<file path="src/rtl/rpc_host.sv">
// Host-side bus master for the RPC front-end link: runs one queued command at a
// time on the shared cmd/data/data_valid bus, with split out/oe/in tri-state signals.
module rpc_host #(
  parameter int unsigned SETUP_CYC = 2,
  parameter int unsigned TIMEOUT   = 1000,
  parameter logic [2:0]  RD_CMD    = 3'h3
) (
  input  logic        clk,
  input  logic        rst,
  input  logic        req_valid,
  output logic        req_ready,
  input  logic [2:0]  req_cmd,
  input  logic [15:0] req_wdata,
  output logic        rsp_valid,
  output logic [15:0] rsp_rdata,
  output logic        rsp_err,
  output logic [2:0]  bus_cmd,
  output logic [15:0] bus_data_out,
  output logic        bus_data_oe,
  input  logic [15:0] bus_data_in,
  output logic        bus_valid_out,
  output logic        bus_valid_oe,
  input  logic        bus_valid_in,
  output logic [2:0]  dbg_state
);

  // Handshake: a request transfers on a rising edge where req_valid & req_ready are
  // both high; req_ready is high in IDLE and in DONE, so rsp_valid and the next
  // accept can coincide.

  typedef enum logic [2:0] {
    S_IDLE, S_SETUP, S_STROBE, S_HOLD, S_TURN, S_WAIT, S_DONE
  } state_t;

  localparam logic [15:0] SETUP_LAST = 16'(SETUP_CYC);
  localparam logic [15:0] TO_LAST    = 16'(TIMEOUT - 1);

  state_t      state_q, state_d;
  logic [2:0]  cmd_q, cmd_d;
  logic [15:0] wdata_q, wdata_d;
  logic [15:0] cnt_q, cnt_d;
  logic [15:0] rdata_d;
  logic        err_d;
  logic        accept;
  logic        drv_data, bus_on;

  // Outputs are registered copies of values decoded from the next state.
  logic        req_ready_d, rsp_valid_d, bus_data_oe_d, bus_valid_oe_d, bus_valid_out_d;
  logic [2:0]  bus_cmd_d;
  logic [15:0] bus_data_out_d;

  assign accept    = req_valid & req_ready;
  assign dbg_state = state_q;

  always_comb begin
    state_d  = state_q;
    cmd_d    = cmd_q;
    wdata_d  = wdata_q;
    cnt_d    = cnt_q;
    rdata_d  = 16'h0;
    err_d    = 1'b0;

    case (state_q)
      S_IDLE, S_DONE: begin
        state_d = S_IDLE;
        if (accept) begin
          cmd_d   = req_cmd;
          wdata_d = req_wdata;
          if (req_cmd == 3'h0) begin
            state_d = S_DONE;
            err_d   = 1'b1;
          end else begin
            state_d = S_SETUP;
            cnt_d   = 16'd1;
          end
        end
      end
      S_SETUP: begin
        if (cnt_q == SETUP_LAST) state_d = (cmd_q == RD_CMD) ? S_TURN : S_STROBE;
        else                     cnt_d   = cnt_q + 16'd1;
      end
      S_STROBE: state_d = S_HOLD;
      S_HOLD:   state_d = S_DONE;
      S_TURN: begin
        state_d = S_WAIT;
        cnt_d   = 16'd0;
      end
      S_WAIT: begin
        // A reply on the last allowed cycle still counts as success.
        if (bus_valid_in) begin
          state_d = S_DONE;
          rdata_d = bus_data_in;
        end else if (cnt_q == TO_LAST) begin
          state_d = S_DONE;
          err_d   = 1'b1;
        end else begin
          cnt_d = cnt_q + 16'd1;
        end
      end
      default: state_d = S_IDLE;
    endcase

    drv_data = ((state_d == S_SETUP) && (cmd_d != RD_CMD)) ||
               (state_d == S_STROBE) || (state_d == S_HOLD);
    bus_on   = (state_d == S_SETUP) || (state_d == S_STROBE) || (state_d == S_HOLD) ||
               (state_d == S_TURN)  || (state_d == S_WAIT);

    req_ready_d     = (state_d == S_IDLE) || (state_d == S_DONE);
    rsp_valid_d     = (state_d == S_DONE);
    bus_cmd_d       = bus_on ? cmd_d : 3'h0;
    bus_data_oe_d   = drv_data;
    bus_data_out_d  = drv_data ? wdata_d : 16'h0;
    bus_valid_oe_d  = (state_d == S_SETUP) || (state_d == S_STROBE) || (state_d == S_HOLD);
    bus_valid_out_d = (state_d == S_STROBE);
  end

  always_ff @(posedge clk) begin
    if (rst) begin
      state_q       <= S_IDLE;
      cmd_q         <= 3'h0;
      wdata_q       <= 16'h0;
      cnt_q         <= 16'h0;
      req_ready     <= 1'b0;
      rsp_valid     <= 1'b0;
      rsp_rdata     <= 16'h0;
      rsp_err       <= 1'b0;
      bus_cmd       <= 3'h0;
      bus_data_out  <= 16'h0;
      bus_data_oe   <= 1'b0;
      bus_valid_out <= 1'b0;
      bus_valid_oe  <= 1'b0;
    end else begin
      state_q       <= state_d;
      cmd_q         <= cmd_d;
      wdata_q       <= wdata_d;
      cnt_q         <= cnt_d;
      req_ready     <= req_ready_d;
      rsp_valid     <= rsp_valid_d;
      rsp_rdata     <= rdata_d;
      rsp_err       <= err_d;
      bus_cmd       <= bus_cmd_d;
      bus_data_out  <= bus_data_out_d;
      bus_data_oe   <= bus_data_oe_d;
      bus_valid_out <= bus_valid_out_d;
      bus_valid_oe  <= bus_valid_oe_d;
    end
  end

endmodule

</file>
<file path="config.mk">
export PLATFORM = asap7
export DESIGN_NAME = rpc_host
export DESIGN_NICKNAME = d
export VERILOG_FILES = /design/src/rtl/rpc_host.sv
export SDC_FILE = /design/constraint.sdc
export NUM_CORES = 1
export LEC_CHECK = 0
export ABC_AREA = 1
export ABC_CLOCK_PERIOD_IN_PS = 290
export BUFFER_PORTS_ARGS = -buffer_cell BUFx2_ASAP7_75t_R
export CAP_MARGIN = 0
export CORE_MARGIN = 3
export CORE_UTILIZATION = 51
export CORNER = TC
export CTS_CLUSTER_SIZE = 40
export DETAILED_ROUTE_END_ITERATION = 8
export GPL_TIMING_DRIVEN = 1
export PLACE_DENSITY = 0.84
export SYNTH_ARGS = -nofsm -noshare
export SYNTH_HDL_FRONTEND = slang
export SYNTH_SLANG_ARGS = --single-unit
</file>
<file path="constraint.sdc">
# times in ps, capacitances in fF
create_clock -name clk -period 290 [get_ports clk]
set_input_delay 14.5 -clock clk [delete_from_list [all_inputs] [get_ports clk]]
set_output_delay 14.5 -clock clk [all_outputs]
set_load 10 [all_outputs]
</file>
<file path="asap7_excerpts/config.mk">
# From asap7/config.mk (excerpt)
# A value set with ?= is a default, which the design's own settings replace.
export DONT_USE_CELLS          = *x1p*_ASAP7* *xp*_ASAP7*
export DONT_USE_CELLS          += SDF* ICG*
export IO_PLACER_H             ?= M4
export IO_PLACER_V             ?= M5
export PLACE_DENSITY ?= 0.60
export MIN_ROUTING_LAYER       ?= M2
export MIN_CLK_ROUTING_LAYER   ?= M4
export MAX_ROUTING_LAYER       ?= M7
</file>
<file path="asap7_excerpts/tech.lef">
# From asap7/lef/asap7_tech_1x_201209.lef (excerpt)
LAYER M2
  TYPE ROUTING ;
  DIRECTION HORIZONTAL ;
  WIDTH 0.018 ;
  PITCH 0.045 0.036 ;
END M2
LAYER M3
  TYPE ROUTING ;
  DIRECTION VERTICAL ;
  PITCH 0.036 ;
  WIDTH 0.018 ;
END M3
LAYER M4
  TYPE ROUTING ;
  DIRECTION HORIZONTAL ;
  PITCH 0.048 ;
  WIDTH 0.024 ;
END M4
LAYER M5
  TYPE ROUTING ;
  DIRECTION VERTICAL ;
  PITCH 0.048 ;
  WIDTH 0.024 ;
END M5
LAYER M6
  TYPE ROUTING ;
  DIRECTION HORIZONTAL ;
  PITCH 0.064 ;
  WIDTH 0.032 ;
END M6
LAYER M7
  TYPE ROUTING ;
  DIRECTION VERTICAL ;
  PITCH 0.064 ;
  WIDTH 0.032 ;
  TYPE ROUTING ;
  DIRECTION VERTICAL ;
END M7
# From asap7/lef/asap7sc7p5t_28_R_1x_220121a.lef (excerpt)
SITE asap7sc7p5t
  CLASS CORE ;
  SIZE 0.054 BY 0.270 ;
END asap7sc7p5t
</file>
<file path="asap7_excerpts/setRC.tcl">
# From asap7/setRC.tcl (excerpt)
# kohm/um and fF/um, for estimates until the routed wires are extracted.
set_layer_rc -layer M2 -resistance 4.62311E-02 -capacitance 1.84542E-01
set_layer_rc -layer M3 -resistance 3.63251E-02 -capacitance 1.53955E-01
set_layer_rc -layer M4 -resistance 2.03083E-02 -capacitance 1.89434E-01
set_layer_rc -layer M5 -resistance 1.93005E-02 -capacitance 1.71593E-01
set_layer_rc -layer M6 -resistance 1.18619E-02 -capacitance 1.76146E-01
set_layer_rc -layer M7 -resistance 1.25311E-02 -capacitance 1.47030E-01
set_wire_rc -signal -resistance 3.23151E-02 -capacitance 1.73323E-01
set_wire_rc -clock -resistance 5.13971E-02 -capacitance 1.44549E-01
</file>
<file path="asap7_excerpts/cells.lib">
/* Excerpt of the cell library that the flow read, with its values unchanged. Cells: for some kinds
   of gate, the type with the most instances after synthesis (run 1). It also covers part of the
   worst setup path after synthesis (run 1). Some of that path's arcs have their delay table, with
   only the index points near the path's slews and loads. All files have the units and conditions of
   the first. Everything else is left out. */
/* asap7/lib/NLDM/asap7sc7p5t_INVBUF_RVT_TT_nldm_220122.lib.gz */
library (asap7sc7p5t_INVBUF_RVT_TT_nldm_211120) {
  delay_model : table_lookup;
  capacitive_load_unit (1,ff);
  leakage_power_unit : "1pW";
  time_unit : "1ps";
  voltage_unit : "1V";
  nom_temperature : 25;
  nom_voltage : 0.7;
  operating_conditions (PVT_0P7V_25C) {
    process : 1;
    temperature : 25;
    voltage : 0.7;
  }
  lu_table_template (delay_template_7x7_x1) {
    variable_1 : input_net_transition;
    variable_2 : total_output_net_capacitance;
  }
  cell (INVx1_ASAP7_75t_R) {
    area : 0.04374;
    leakage_power () {
      value : 51.1588;
    }
    pin (Y) {
      direction : output;
      function : "!A";
      timing () {
        related_pin : "A";
        timing_sense : negative_unate;
        timing_type : combinational;
        cell_rise (delay_template_7x7_x1) {
          index_1 ("20, 40");
          index_2 ("0.72, 1.44, 2.88");
          values ( \
            "11.5932, 15.2686, 21.1646", \
            "15.6899, 20.6986, 28.2361" \
          );
        }
      }
    }
    pin (A) {
      direction : input;
      capacitance : 0.619928;
    }
  }
}
/* asap7/lib/NLDM/asap7sc7p5t_SEQ_RVT_TT_nldm_220123.lib */
library (asap7sc7p5t_SEQ_RVT_TT_nldm_220123) {
  lu_table_template (delay_template_7x7) {
    variable_1 : input_net_transition;
    variable_2 : total_output_net_capacitance;
  }
  cell (DFFHQNx1_ASAP7_75t_R) {
    area : 0.2916;
    leakage_power () {
      value : 229.737;
    }
    pin (QN) {
      direction : output;
      function : "IQN";
      timing () {
        related_pin : "CLK";
        timing_sense : non_unate;
        timing_type : rising_edge;
        cell_rise (delay_template_7x7) {
          index_1 ("5, 10");
          index_2 ("5.76, 11.52, 23.04");
          values ( \
            "73.0025, 96.6372, 142.289", \
            "74.7336, 98.3684, 144.016" \
          );
        }
      }
    }
    pin (CLK) {
      direction : input;
      capacitance : 0.474736;
    }
    pin (D) {
      direction : input;
      capacitance : 0.558822;
    }
    ff (IQN,IQNN) {
      clocked_on : "CLK";
      next_state : "!D";
    }
  }
}
/* asap7/lib/NLDM/asap7sc7p5t_SIMPLE_RVT_TT_nldm_211120.lib.gz */
library (asap7sc7p5t_SIMPLE_RVT_TT_nldm_211120) {
  lu_table_template (delay_template_7x7_x1) {
    variable_1 : input_net_transition;
    variable_2 : total_output_net_capacitance;
  }
  cell (NAND2x1_ASAP7_75t_R) {
    area : 0.08748;
    leakage_power () {
      value : 91.2355;
    }
    pin (Y) {
      direction : output;
      function : "(!A) + (!B)";
      timing () {
        related_pin : "A";
        timing_sense : negative_unate;
        timing_type : combinational;
        cell_fall (delay_template_7x7_x1) {
          index_1 ("10, 20");
          index_2 ("2.88, 5.76");
          values ( \
            "15.108, 23.3538", \
            "17.5877, 25.8649" \
          );
        }
      }
    }
    pin (A) {
      direction : input;
      capacitance : 0.990183;
    }
    pin (B) {
      direction : input;
      capacitance : 0.990331;
    }
  }
  cell (NOR2x1_ASAP7_75t_R) {
    area : 0.08748;
    leakage_power () {
      value : 82.0628;
    }
    pin (Y) {
      direction : output;
      function : "(!A * !B)";
    }
    pin (A) {
      direction : input;
      capacitance : 1.00136;
    }
    pin (B) {
      direction : input;
      capacitance : 1.01718;
    }
  }
  cell (NOR2x2_ASAP7_75t_R) {
    area : 0.1458;
    pin (Y) {
      direction : output;
      function : "(!A * !B)";
      timing () {
        related_pin : "B";
        timing_sense : negative_unate;
        timing_type : combinational;
        cell_fall (delay_template_7x7_x1) {
          index_1 ("20, 40");
          index_2 ("2.88, 5.76, 11.52, 23.04");
          values ( \
            "14.945, 20.0166, 29.4381, 48.2054", \
            "19.7415, 26.3428, 36.6075, 55.2911" \
          );
        }
      }
    }
    pin (A) {
      direction : input;
      capacitance : 1.93079;
    }
    pin (B) {
      direction : input;
      capacitance : 2.05083;
    }
  }
}
</file>
# == Cells and area after synthesis (run 1), for the excerpt's cell types ==
# synth_cell_usage
cell,n,area_um2
INVx1,94,4.112
DFFHQNx1,79,23.036
NAND2x1,55,4.811
NOR2x1,52,4.549
NOR2x2,4,0.583
other types (22),196,22.147
all cells,480,59.239

# == Worst setup path after synthesis (run 1), arc by arc ==
# Ideal clock, no wire load.
# synth_path_start
path_type,flip-flop to flip-flop
launch_clk_at_ps,0.0
# synth_arcs
cell,pins,edges,input_slew_ps,fanout,load_fF,arc_delay_ps
DFFHQNx1,CLK->QN,rise->rise,0.0,5,6.47,74.2
INVx3,A->Y,rise->fall,66.6,4,12.05,35.4
NAND2x1,B->Y,fall->rise,41.1,2,3.25,31.7
NOR2x2,B->Y,rise->fall,38.1,10,6.67,27.3
INVx1,A->Y,fall->rise,36.0,2,2.01,22.4
NOR3x1,C->Y,rise->fall,26.5,2,2.01,23.6
NOR2x1,B->Y,fall->rise,26.5,1,0.99,14.9
NAND2x1,A->Y,rise->fall,17.9,3,3.29,18.3
BUFx3,A->Y,fall->fall,25.8,10,9.35,33.9
OAI21x1,A1->Y,fall->rise,25.5,5,4.90,33.4
NAND2x1,B->Y,rise->fall,50.7,1,1.01,15.5
NOR2x1,B->Y,fall->rise,18.5,1,0.56,11.1
# synth_path_end
t_arrival_ps,341.8
required_ps,269.3
slack_ps,-72.5

==> metrics.md, run 1 <==
| Metric | Value |
|---|---|
| CTS Sinks | 79 |
| Worst IR drop on VDD | ~11 mV |
| Final hold violations | 0 |
| Failing checks | negative setup slack |
| Mapped Cells | 480 |
| Status | finished with violations |
| Final Cycle Share | 103% |
| Critical-path cell list | INVx2, NAND2x1, NOR2x1, NAND2x1, NOR3x1, NOR2x1, NAND2x2, NOR2x2, BUFx6f, NAND2x1, AOI21x1 |
| Commonest non-fill, non-tap cells in the layout | 163 x BUFx2, 88 x INVx1, 78 x DFFHQNx1 |
| Port bufs | 82 |
| Worst-path clk slew | 30 ps |
| Largest net degree at the start of global routing | 39 |
| Non-Filler Instances | 775 |
| Syn nets | 519 |
| Max cap viols | 0 |
| WP data required | ~340 ps |
| DRC viols | 0 |
| Max Clk Rate | 3350 MHz |
| Min cycle time layout | 299 ps |
| CTS H-tree lvls | 3 |
| Syn Area/Cell | 0.123 um2 |
| # setup viols final | 20 |
| Worst min-delay path category | in -> reg |
| Critical path type | reg -> reg |
| Fin util | between 70 and 80% |
| Seq/Total Area, Yosys | 38.9% |
| M2 usage | a little over an eighth |
| Num rows | 39 |
| # IOs | 83 |
| Placed insts | 672 |
| Area delta synth->final | 38.9% |
| LEAKAGE | 80.9 nW |
| Mapped Area | 59.2 um2 |
| First-pass GRT wire length | 2400 um |
| CP max FO | 6 |
| Vias | between 4000 and 5000 |
| # fillers | 419 |
| Clock Path Buffers | 2 |
| Routing usage on M4 | 1.85% |
| Final WL | 1560 um |
| Post-layout instance area | 82.3 um2 |
| Global placement routability congestion | 0.519 |
| Detailed Place HPWL | between 900 and 1000 um |
| Die height | around 17 um |
| Via/cell ratio | 6.20 |
| M3 usage | 14.1% |
| Diodes inserted | 0 |
| DR iter-0 viols | around 140 |
| Placed cell area | slightly above 70 um2 |
| Die X | 16.8 um |
| Synth warn | 1 |
| P per Cell Area | 14700 nW/um2 |
| CP endpoint kind | flip-flop |
| CTS tree | done |
| GRT Util Overall | 6.58% |
| Count of different cell masters after synthesis | 27 |
| Worst skew pair latency | 66 ps |
| Nets | 731 |
| Avg WL per Cell | 2.01 um |
| Fin Hold WS | 7.00 ps |
| Routed Antenna Nets | 0 |
| Cell mode on critical path | NAND2x1 |
| Unrepaired setup endpoints after global routing | true |
| Final setup margin | -8.88 ps |
| Family with the most delay on the worst path | simple AND/OR/NAND/NOR gates |
| Starting density of the core | a little over half |
| Cts bufs inserted | 9 |
| DIE AREA | about 280 um2 |
| Slowest CP cell | DFFHQNx1 |
| Vias in the first global route | 4698 |
| Worst-margin pin slew | 166 ps |
| Yosys reg bits | 79 |
| Total gr overflow | 0 |
| Core footprint | 113 um2 |
| Most common cell after layout, fill and taps aside | BUFx2 |
| CP Buf/Inv Count | 2 |
| Most Crowded Layer GR | M3 |
| Crit path DAT | 350 ps |
| Slew Viols, Final | 0 |
| Slowest stage delay, CP | 65 ps |
| Share of post-route cells with drive strength above 1 | roughly 45% |
| Clock skew | 4.89 ps |
| DR pass1 iterations | 4 |
| Relative slew slack | about half |
| CTS root buf | BUFx4 |
| Startpoint Class | flip-flop |
-- final timing paths --
kind	end	cells after the start	slack, ps	start
worst max-delay path	cnt_q[14]	11	-9	cnt_q[1]
worst max register to register	cnt_q[14]	11	-9	cnt_q[1]
worst min register to register	wdata_q[1]	2	66	wdata_q[1]
worst min-delay path	bus_data_oe	3	7	rst
-- what timing repair did --
action / 4_1_cts / 5_1_grt
hold buffers: 81 / 0
pin swaps: 8 / 16
hold endpoints to repair: 50 / 0
setup buffers: 3 / 3
setup endpoints to repair: 21 / 36
resized for setup: 3 / 18
-- synthesized netlist by cell type, drive strengths merged --
library cell | number | area, um2
XOR2 | 4 | 0.642
AO21 | 6 | 0.525
OA21 | 10 | 1.02
AND2 | 24 | 2.10
XNOR2 | 1 | 0.175
AOI21 | 42 | 4.90
NOR2 | 56 | 5.13
AND3 | 5 | 0.437
AND4 | 17 | 1.74
OA211 | 1 | 0.117
NAND3 | 5 | 0.933
OAI21 | 26 | 3.03
OR3 | 3 | 0.262
OR2 | 2 | 0.175
INV | 96 | 4.26
AOI221 | 1 | 0.204
BUF | 23 | 1.91
DFFHQN | 79 | 23.0
NAND2 | 56 | 4.96
NOR3 | 23 | 3.69
-- final cells by class --
cell class	instances	area [um2]	share of cell area, %
Clock buffer	12	2.23	2.71
Multi-Input combinational cell	282	31.2	37.9
Tap cell	78	2.27	2.76
Inverter	96	4.37	5.31
Sequential cell	79	23.1	28.0
Timing Repair Buffer	224	17.8	21.6
Clock inverter	4	1.34	1.63
-- worst reg2reg max path, stage delays in order (launching register included) --
cell and delay [ps]:
DFFHQNx1 65, INVx2 18, NAND2x1 23, NOR2x1 20
NAND2x1 24, NOR3x1 22, NOR2x1 21, NAND2x2 18
NOR2x2 20, BUFx6f 26, NAND2x1 15, AOI21x1 12
-- where the power goes --
group / switching, mW / internal (mW)
sequential: 0.0153 / 0.390
clock: 0.137 / 0.170
combinational: 0.328 / 0.172
-- per-layer routing --
layer / wire [um] / vias to the layer above
M5: 91 / 0
M3: 800 / 257
M6: 0 / 0
M7: 0 / -
M1: - / 1903
M4: 132 / 74
M2: 533 / 2571
-- stage by stage --
step	total power, mW	setup WS (ps)	setup TNS, ps
after floorplan	0.771	-45.0	-1022
after global routing	1.24	-15.9	-263
final	1.21	-8.88	-115
after global placement	0.871	4.82	0
after CTS	1.19	1.67	0
after detailed placement	0.877	-1.44	-1.44
-- sequential cells by signal (all words and copies together) (netlist names) --
signal	cells
bus_cmd	3
bus_data_oe	1
bus_data_out	16
bus_valid_oe	1
bus_valid_out	1
cmd_q	3
cnt_q	16
dbg_state	3
req_ready	1
rsp_err	1
rsp_rdata	16
rsp_valid	1
wdata_q	16
-- cells by family (layout without fill, tap and decap cells) --
group / Yosys count / after routing / share of synthesized area [%]
XOR/XNOR: 5 / 5 / 1.38
AND/OR/NAND/NOR: 191 / 191 / 32.8
flip-flops: 79 / 79 / 38.9
buffers and inverters: 119 / 336 / 10.4
AO/OA/AOI/OAI: 86 / 86 / 16.5
Note: power is estimated with default switching activity, not from simulation.
==> run 2, diff against run 1 <==
- ABC_AREA: 1 -> default
- CORE_UTILIZATION: 51 -> 50
==> metrics.md, run 2 <==
| Metric | Value |
|---|---|
| R2r setup slk | -36 ps |
| DR pass1 iterations | 4 |
| Global placement routability congestion | 0.516 |
| # setup viols final | 39 |
| Min cycle time layout | 326 ps |
| Worst-margin pin slew | 157 ps |
| Cts bufs inserted | 9 |
| Routed Antenna Nets | 0 |
| Largest net degree at the start of global routing | 34 |
| Post-synth top cells | 79 x DFFHQNx1, 54 x INVx1, 43 x NOR2x1, 29 x AND2x2, 27 x AO21x1 |
| Ys async rst share | 0% |
| Mapped Cells | 357 |
| WHS Path Cells | 5 |
| DR iter-0 viols | 109 |
| Place WS | -34.4 ps |
| Max cap viols | 0 |
| P per Cell Area | approximately 13000 nW/um2 |
| Ranking of synthesized cells by area | DFFHQNx1 47%, NOR2x1 7.7%, NOR3x1 6.3% |
| Critical path type | reg -> reg |
| Diodes inserted | 0 |
| Commonest non-fill, non-tap cells in the layout | 179 x BUFx2, 79 x DFFHQNx1, 56 x BUFx3 |
| Clock skew | 7.47 ps |
| Worst min-delay path category | in -> reg |
| Final hold violations | 0 |
| Final setup margin | -36.4 ps |
| Nets | roughly 630 |
| Core footprint | 92.9 um2 |
| Endpoint, Worst Hold | rsp_rdata[7] |
| Failing checks | negative setup slack |
| Placed cell area | about 60 um2 |
| Vias | 4108 |
| Relative slew slack | 50.9% |
| Vias in the first global route | approximately 4000 |
| Final Cycle Share | 113% |
| Yosys reg bits | 79 |
| Area delta synth->final | 46.6% |
| CTS root buf | BUFx2 |
| Worst reg2reg path startpoint | cnt_q[0] |
| CTS tree | done |
| CP max FO | 8 |
| Clock Path Buffers | 2 |
| Worst IR drop on VDD | 4.85 mV |
| CTS Sinks | 79 |
| Total gr overflow | 0 |
| Post-Route Setup TNS | -1063 ps |
| WP data required | 346 ps |
| Syn Area/Cell | roughly 0.14 um2 |
| Worst skew pair latency | between 60 and 70 ps |
| DRC viols | 0 |
| Mapped Area | just under 50 um2 |
| Count of different cell masters after synthesis | 32 |
| Share of post-route cells with drive strength above 1 | 54.0% |
| Via/cell ratio | 6.20 |
| DIE AREA | 252 um2 |
| Synth warn | 1 |
| LEAKAGE | 72.1 nW |
| Max Clk Rate | 3060 MHz |
| Starting density of the core | 52.4% |
| Synth Flop Type | DFFHQNx1 |
| Die X | 15.9 um |
| Most common cell after layout, fill and taps aside | BUFx2 |
| Seq/Total Area, Yosys | a little under half |
| Num rows | 35 |
| Startpoint Class | flip-flop |
| Avg WL per Cell | approximately 2.1 um |
| Port bufs | 82 |
| GRT Util Overall | under 10% |
| Post-layout instance area | 71.3 um2 |
| Worst flop-to-flop path endpoint | cnt_q[5] |
| Status | finished with violations |
| Leading area contributor after synthesis | DFFHQNx1 |
| Syn nets | 396 |
| Final WL | between 1000 and 1500 um |
| Slew Viols, Final | 0 |
| Crit path DAT | about 380 ps |
| CTS H-tree lvls | 3 |
| Die height | 15.9 um |
| Synth top area share | between 40% and 50% |
| Unrepaired setup endpoints after global routing | true |
| Most frequent cell after synthesis | DFFHQNx1 |
| # IOs | 83 |
| CP endpoint kind | flip-flop |
| Reg2reg path depth | 7 |
| Worst-path clk slew | 45 ps |
| Worst Min Path Start | bus_data_in[7] |
| Detailed Place HPWL | 824 um |
| First-pass GRT wire length | approximately 2100 um |
## run 2: changes by cell type after synthesis, sizes merged, moves of 5 or more
cell	change
OAI21	-16
NAND2	-51
BUF	-5
AO21	+21
OA21	-7
AOI21	-40
AND4	-13
NAND3	-5
NOR2	-13
OA211	+9
AND2	+5
OR3	+14
INV	-41
## run 2: how the worst max path moves through the flow
stage,start,to,slack (ps),cells after the start
final,cnt_q[0],cnt_q[5],-36,7
after global routing,dbg_state[2],bus_data_out[14],-44,9
after CTS,cnt_q[0],cnt_q[15],-29,9
after detailed placement,cnt_q[0],cnt_q[15],-34,7
after global placement,cnt_q[0],cnt_q[15],-30,7
after floorplan,cnt_q[7],cnt_q[14],-66,9
## run 2: final cells by class
type | instances | area (um2)
Fill cell | 371 | 21.6
Clock inverter | 6 | 1.46
Clock buffer | 10 | 1.09
Tap cell | 70 | 2.04
Multi-Input combinational cell | 206 | 22.3
Timing Repair Buffer | 237 | 18.9
Sequential cell | 79 | 23.0
Inverter | 55 | 2.48
## run 2: report_power, final
part	internal [mW]	switching [mW]
registers	0.365	0.0122
clock network	0.0806	0.135
logic	0.130	0.178
total	0.575	0.326
## run 2: cell families (layout without fill, tap and decap cells)
kind of cell	count (synthesis)	after routing	share of synthesized area, %
buffers and inverters	73	308	8.40
DFF	79	79	47.4
AOI/OAI and AO/OA	63	64	14.7
and+or+nand+nor	138	138	28.2
xor gates and xnor gates	4	4	1.35
## run 2: stage by stage
| stage | hold slack [ps] | utilization (%) | total power [mW] | instances |
|---|---|---|---|---|
| after floorplan | 21.5 | - | 0.603 | 357 |
| after global placement | 38.5 | 64.3 | 0.642 | 539 |
| after detailed placement | 38.5 | 64.3 | 0.646 | 539 |
| after CTS | 5.67 | 76.1 | 0.890 | 659 |
| after global routing | 3.88 | 76.7 | 0.924 | 663 |
| final | 7.10 | 76.7 | 0.901 | 663 |
## run 2: timing repair
item                                   in CTS  in global routing
endpoints found under the hold margin      58                  0
setup buffers                              12                  4
setup endpoints to repair                  39                 47
pin swaps                                  27                 13
hold buffers                               88                  0
gates resized for setup                    15                  4
gates cloned                                4                  0
## run 2: critical path, stage by stage (launching register included)
cell,delay [ps]
DFFHQNx1,70
AND4x1,37
AND5x1,42
AND4x2,40
AO211x2,28
AO21x2,27
OA21x2,38
OA211x2,31
## run 2: metal layers
layer	routed length, um	vias up	GRT usage (%)
M1	-	1624	-
M2	455	2153	12.7
M3	678	281	13.4
M4	171	50	3.00
M5	65	0	2.26
M6	0	0	0
M7	0	-	0
==> run 3, diff against run 2 <==
- CORE_MARGIN: 3 -> default
==> metrics.md, run 3 (synthesis gave the netlist of run 2 again) <==
| Metric | Value |
|---|---|
| DIE AREA | 141 um2 |
| Final hold violations | 0 |
| Die height | 11.9 um |
| Via/cell ratio | 5.96 |
| Num rows | 36 |
| Share of post-route cells with drive strength above 1 | 53.7% |
| Worst setup path start | dbg_state[1] |
| Clock Power Share | 20.1% |
| Starting density of the core | 50.9% |
| GRT Util Overall | 9.36% |
| Final setup margin | -35.6 ps |
| R2r setup slk | -36 ps |
| CTS H-tree lvls | 3 |
| Total gr overflow | 0 |
| DRC viols | 0 |
| # IOs | 83 |
| Routed Antenna Nets | 0 |
| CP endpoint kind | flip-flop |
| Clock Path Buffers | 2 |
| Worst min-delay path category | in -> reg |
| Worst reg2reg path startpoint | dbg_state[1] |
| DR iter-0 viols | 119 |
| Multi-input logic area | between 20 and 25 um2 |
| Switching share of power | 35.9% |
| Non-Filler Instances | 662 |
| Min cycle time layout | 326 ps |
| Placed insts | 547 |
| Max cap viols | 0 |
| Worst IR drop on VDD | 6.24 mV |
| Worst-path clk slew | around 44 ps |
| Commonest non-fill, non-tap cells in the layout | 177 x BUFx2, 79 x DFFHQNx1, 58 x BUFx3 |
| Clock skew | 7.80 ps |
| M2 WL | 370 um |
| WL M3 | about 530 um |
| Overall power | ~860 uW |
| Diodes inserted | 0 |
| WP data required | 353 ps |
| Global placement routability congestion | 0.522 |
| Failing checks | negative setup slack |
| Worst Min Path Start | rst |
| P per Cell Area | 12200 nW/um2 |
| WHS Path Cells | 4 |
| Reg2reg path depth | 9 |
| CP max FO | 16 |
| Endpoint, Worst Hold | req_ready |
| # fillers | 396 |
| # setup viols final | 39 |
| Detailed Place HPWL | about 700 um |
| Port bufs | 82 |
| Nets | 624 |
| Slew Viols, Final | 0 |
| Cell-internal power | 549 uW |
| DR pass1 iterations | 4 |
| Combinational power share | 36.1% |
| First-pass GRT wire length | around 1700 um |
| Most common cell after layout, fill and taps aside | BUFx2 |
| Critical path type | reg -> reg |
| Status | finished with violations |
| Worst flop-to-flop path endpoint | cnt_q[9] |
| Worst-margin pin slew | 144 ps |
| Worst skew pair latency | 67 ps |
| Vias | 3943 |
| Final WL | between 1000 and 1500 um |
| Die X | 11.9 um |
| Largest net degree at the start of global routing | 34 |
| Crit path DAT | 389 ps |
| Wire length on M4 | 118 um |
| Core footprint | 95.5 um2 |
| Vias in the first global route | 3862 |
| Max Clk Rate | between 3000 and 4000 MHz |
| CTS tree | done |
| Sw power | 307 uW |
| Unrepaired setup endpoints after global routing | true |
| Final Cycle Share | 112% |
| Relative slew slack | 55.1% |
| Register area | about 23 um2 |
| Avg WL per Cell | about 1.6 um |
| CTS Sinks | 79 |
| Area delta synth->final | 43.9% |
| Startpoint Class | flip-flop |
| Cts bufs inserted | 9 |
| CTS root buf | BUFx2 |
| Post-Route Setup TNS | -1009 ps |
| LEAKAGE | 70.7 nW |
| Sequential share of power | 43.9% |
run 3: power groups by stage:
| stage | Sequential (mW) | Combinational [mW] | Clock, mW |
|---|---|---|---|
| 3_5_place_dp | 0.391 | 0.258 | 0 |
| 3_3_place_gp | 0.391 | 0.255 | 0 |
| 6_report | 0.376 | 0.309 | 0.172 |
| 2_1_floorplan | 0.390 | 0.213 | 0 |
| 5_1_grt | 0.377 | 0.320 | 0.184 |
| 4_1_cts | 0.375 | 0.296 | 0.174 |
run 3: critical path: stages (launching register included):
cell	delay, ps
DFFHQNx1	68
BUFx3	30
INVx3	10
AND2x2	21
AO221x2	39
AO211x2	27
AO21x2	31
BUFx6f	27
OR3x1	34
OA211x2	32
run 3: per-stage QoR:
step	hold slack [ps]	setup WS (ps)	util (%)	cell area [um2]
6_report	2.46	-35.6	73.2	70.0
5_1_grt	0.0410	-39.9	73.2	70.0
2_1_floorplan	21.5	-66.0	-	49.2
3_5_place_dp	38.4	-30.1	63.1	60.3
3_3_place_gp	38.4	-26.1	63.1	60.3
4_1_cts	0.123	-29.6	72.2	68.9
run 3: how the worst max path moves through the flow:
stage / endpoint / depth (start not counted) / slack, ps
2_1_floorplan: cnt_q[14] / 9 / -66
3_3_place_gp: cnt_q[7] / 7 / -26
3_5_place_dp: cnt_q[8] / 7 / -30
4_1_cts: cnt_q[5] / 7 / -30
5_1_grt: cnt_q[6] / 10 / -40
6_report: cnt_q[9] / 9 / -36
run 3: what timing repair did:
action | 4_1_cts | 5_1_grt
resized for setup | 9 | 9
setup buffers | 8 | 6
gates cloned | 1 | 1
endpoints found under the setup margin | 46 | 40
pin swaps | 7 | 11
hold endpoints to repair | 58 | 2
hold buffers | 83 | 2
run 3: metal layers:
layer / GRT usage, % / share of wire, % / up-vias
M7: 0 / 0 / -
M6: 0 / 0 / 0
M5: 3.34 / 4.1 / 0
M4: 3.11 / 11 / 59
M3: 19.7 / 50 / 262
M2: 19.4 / 35 / 2002
M1: - / - / 1620
run 3: layout make-up:
cell class,instances,share of cell area (%)
tap,72,3.00
timing repair buffer,234,26.5
sequential,79,32.9
clock inverter,5,1.00
multi-input combinational,206,31.8
clock buffer,11,1.21
inverter,55,3.56
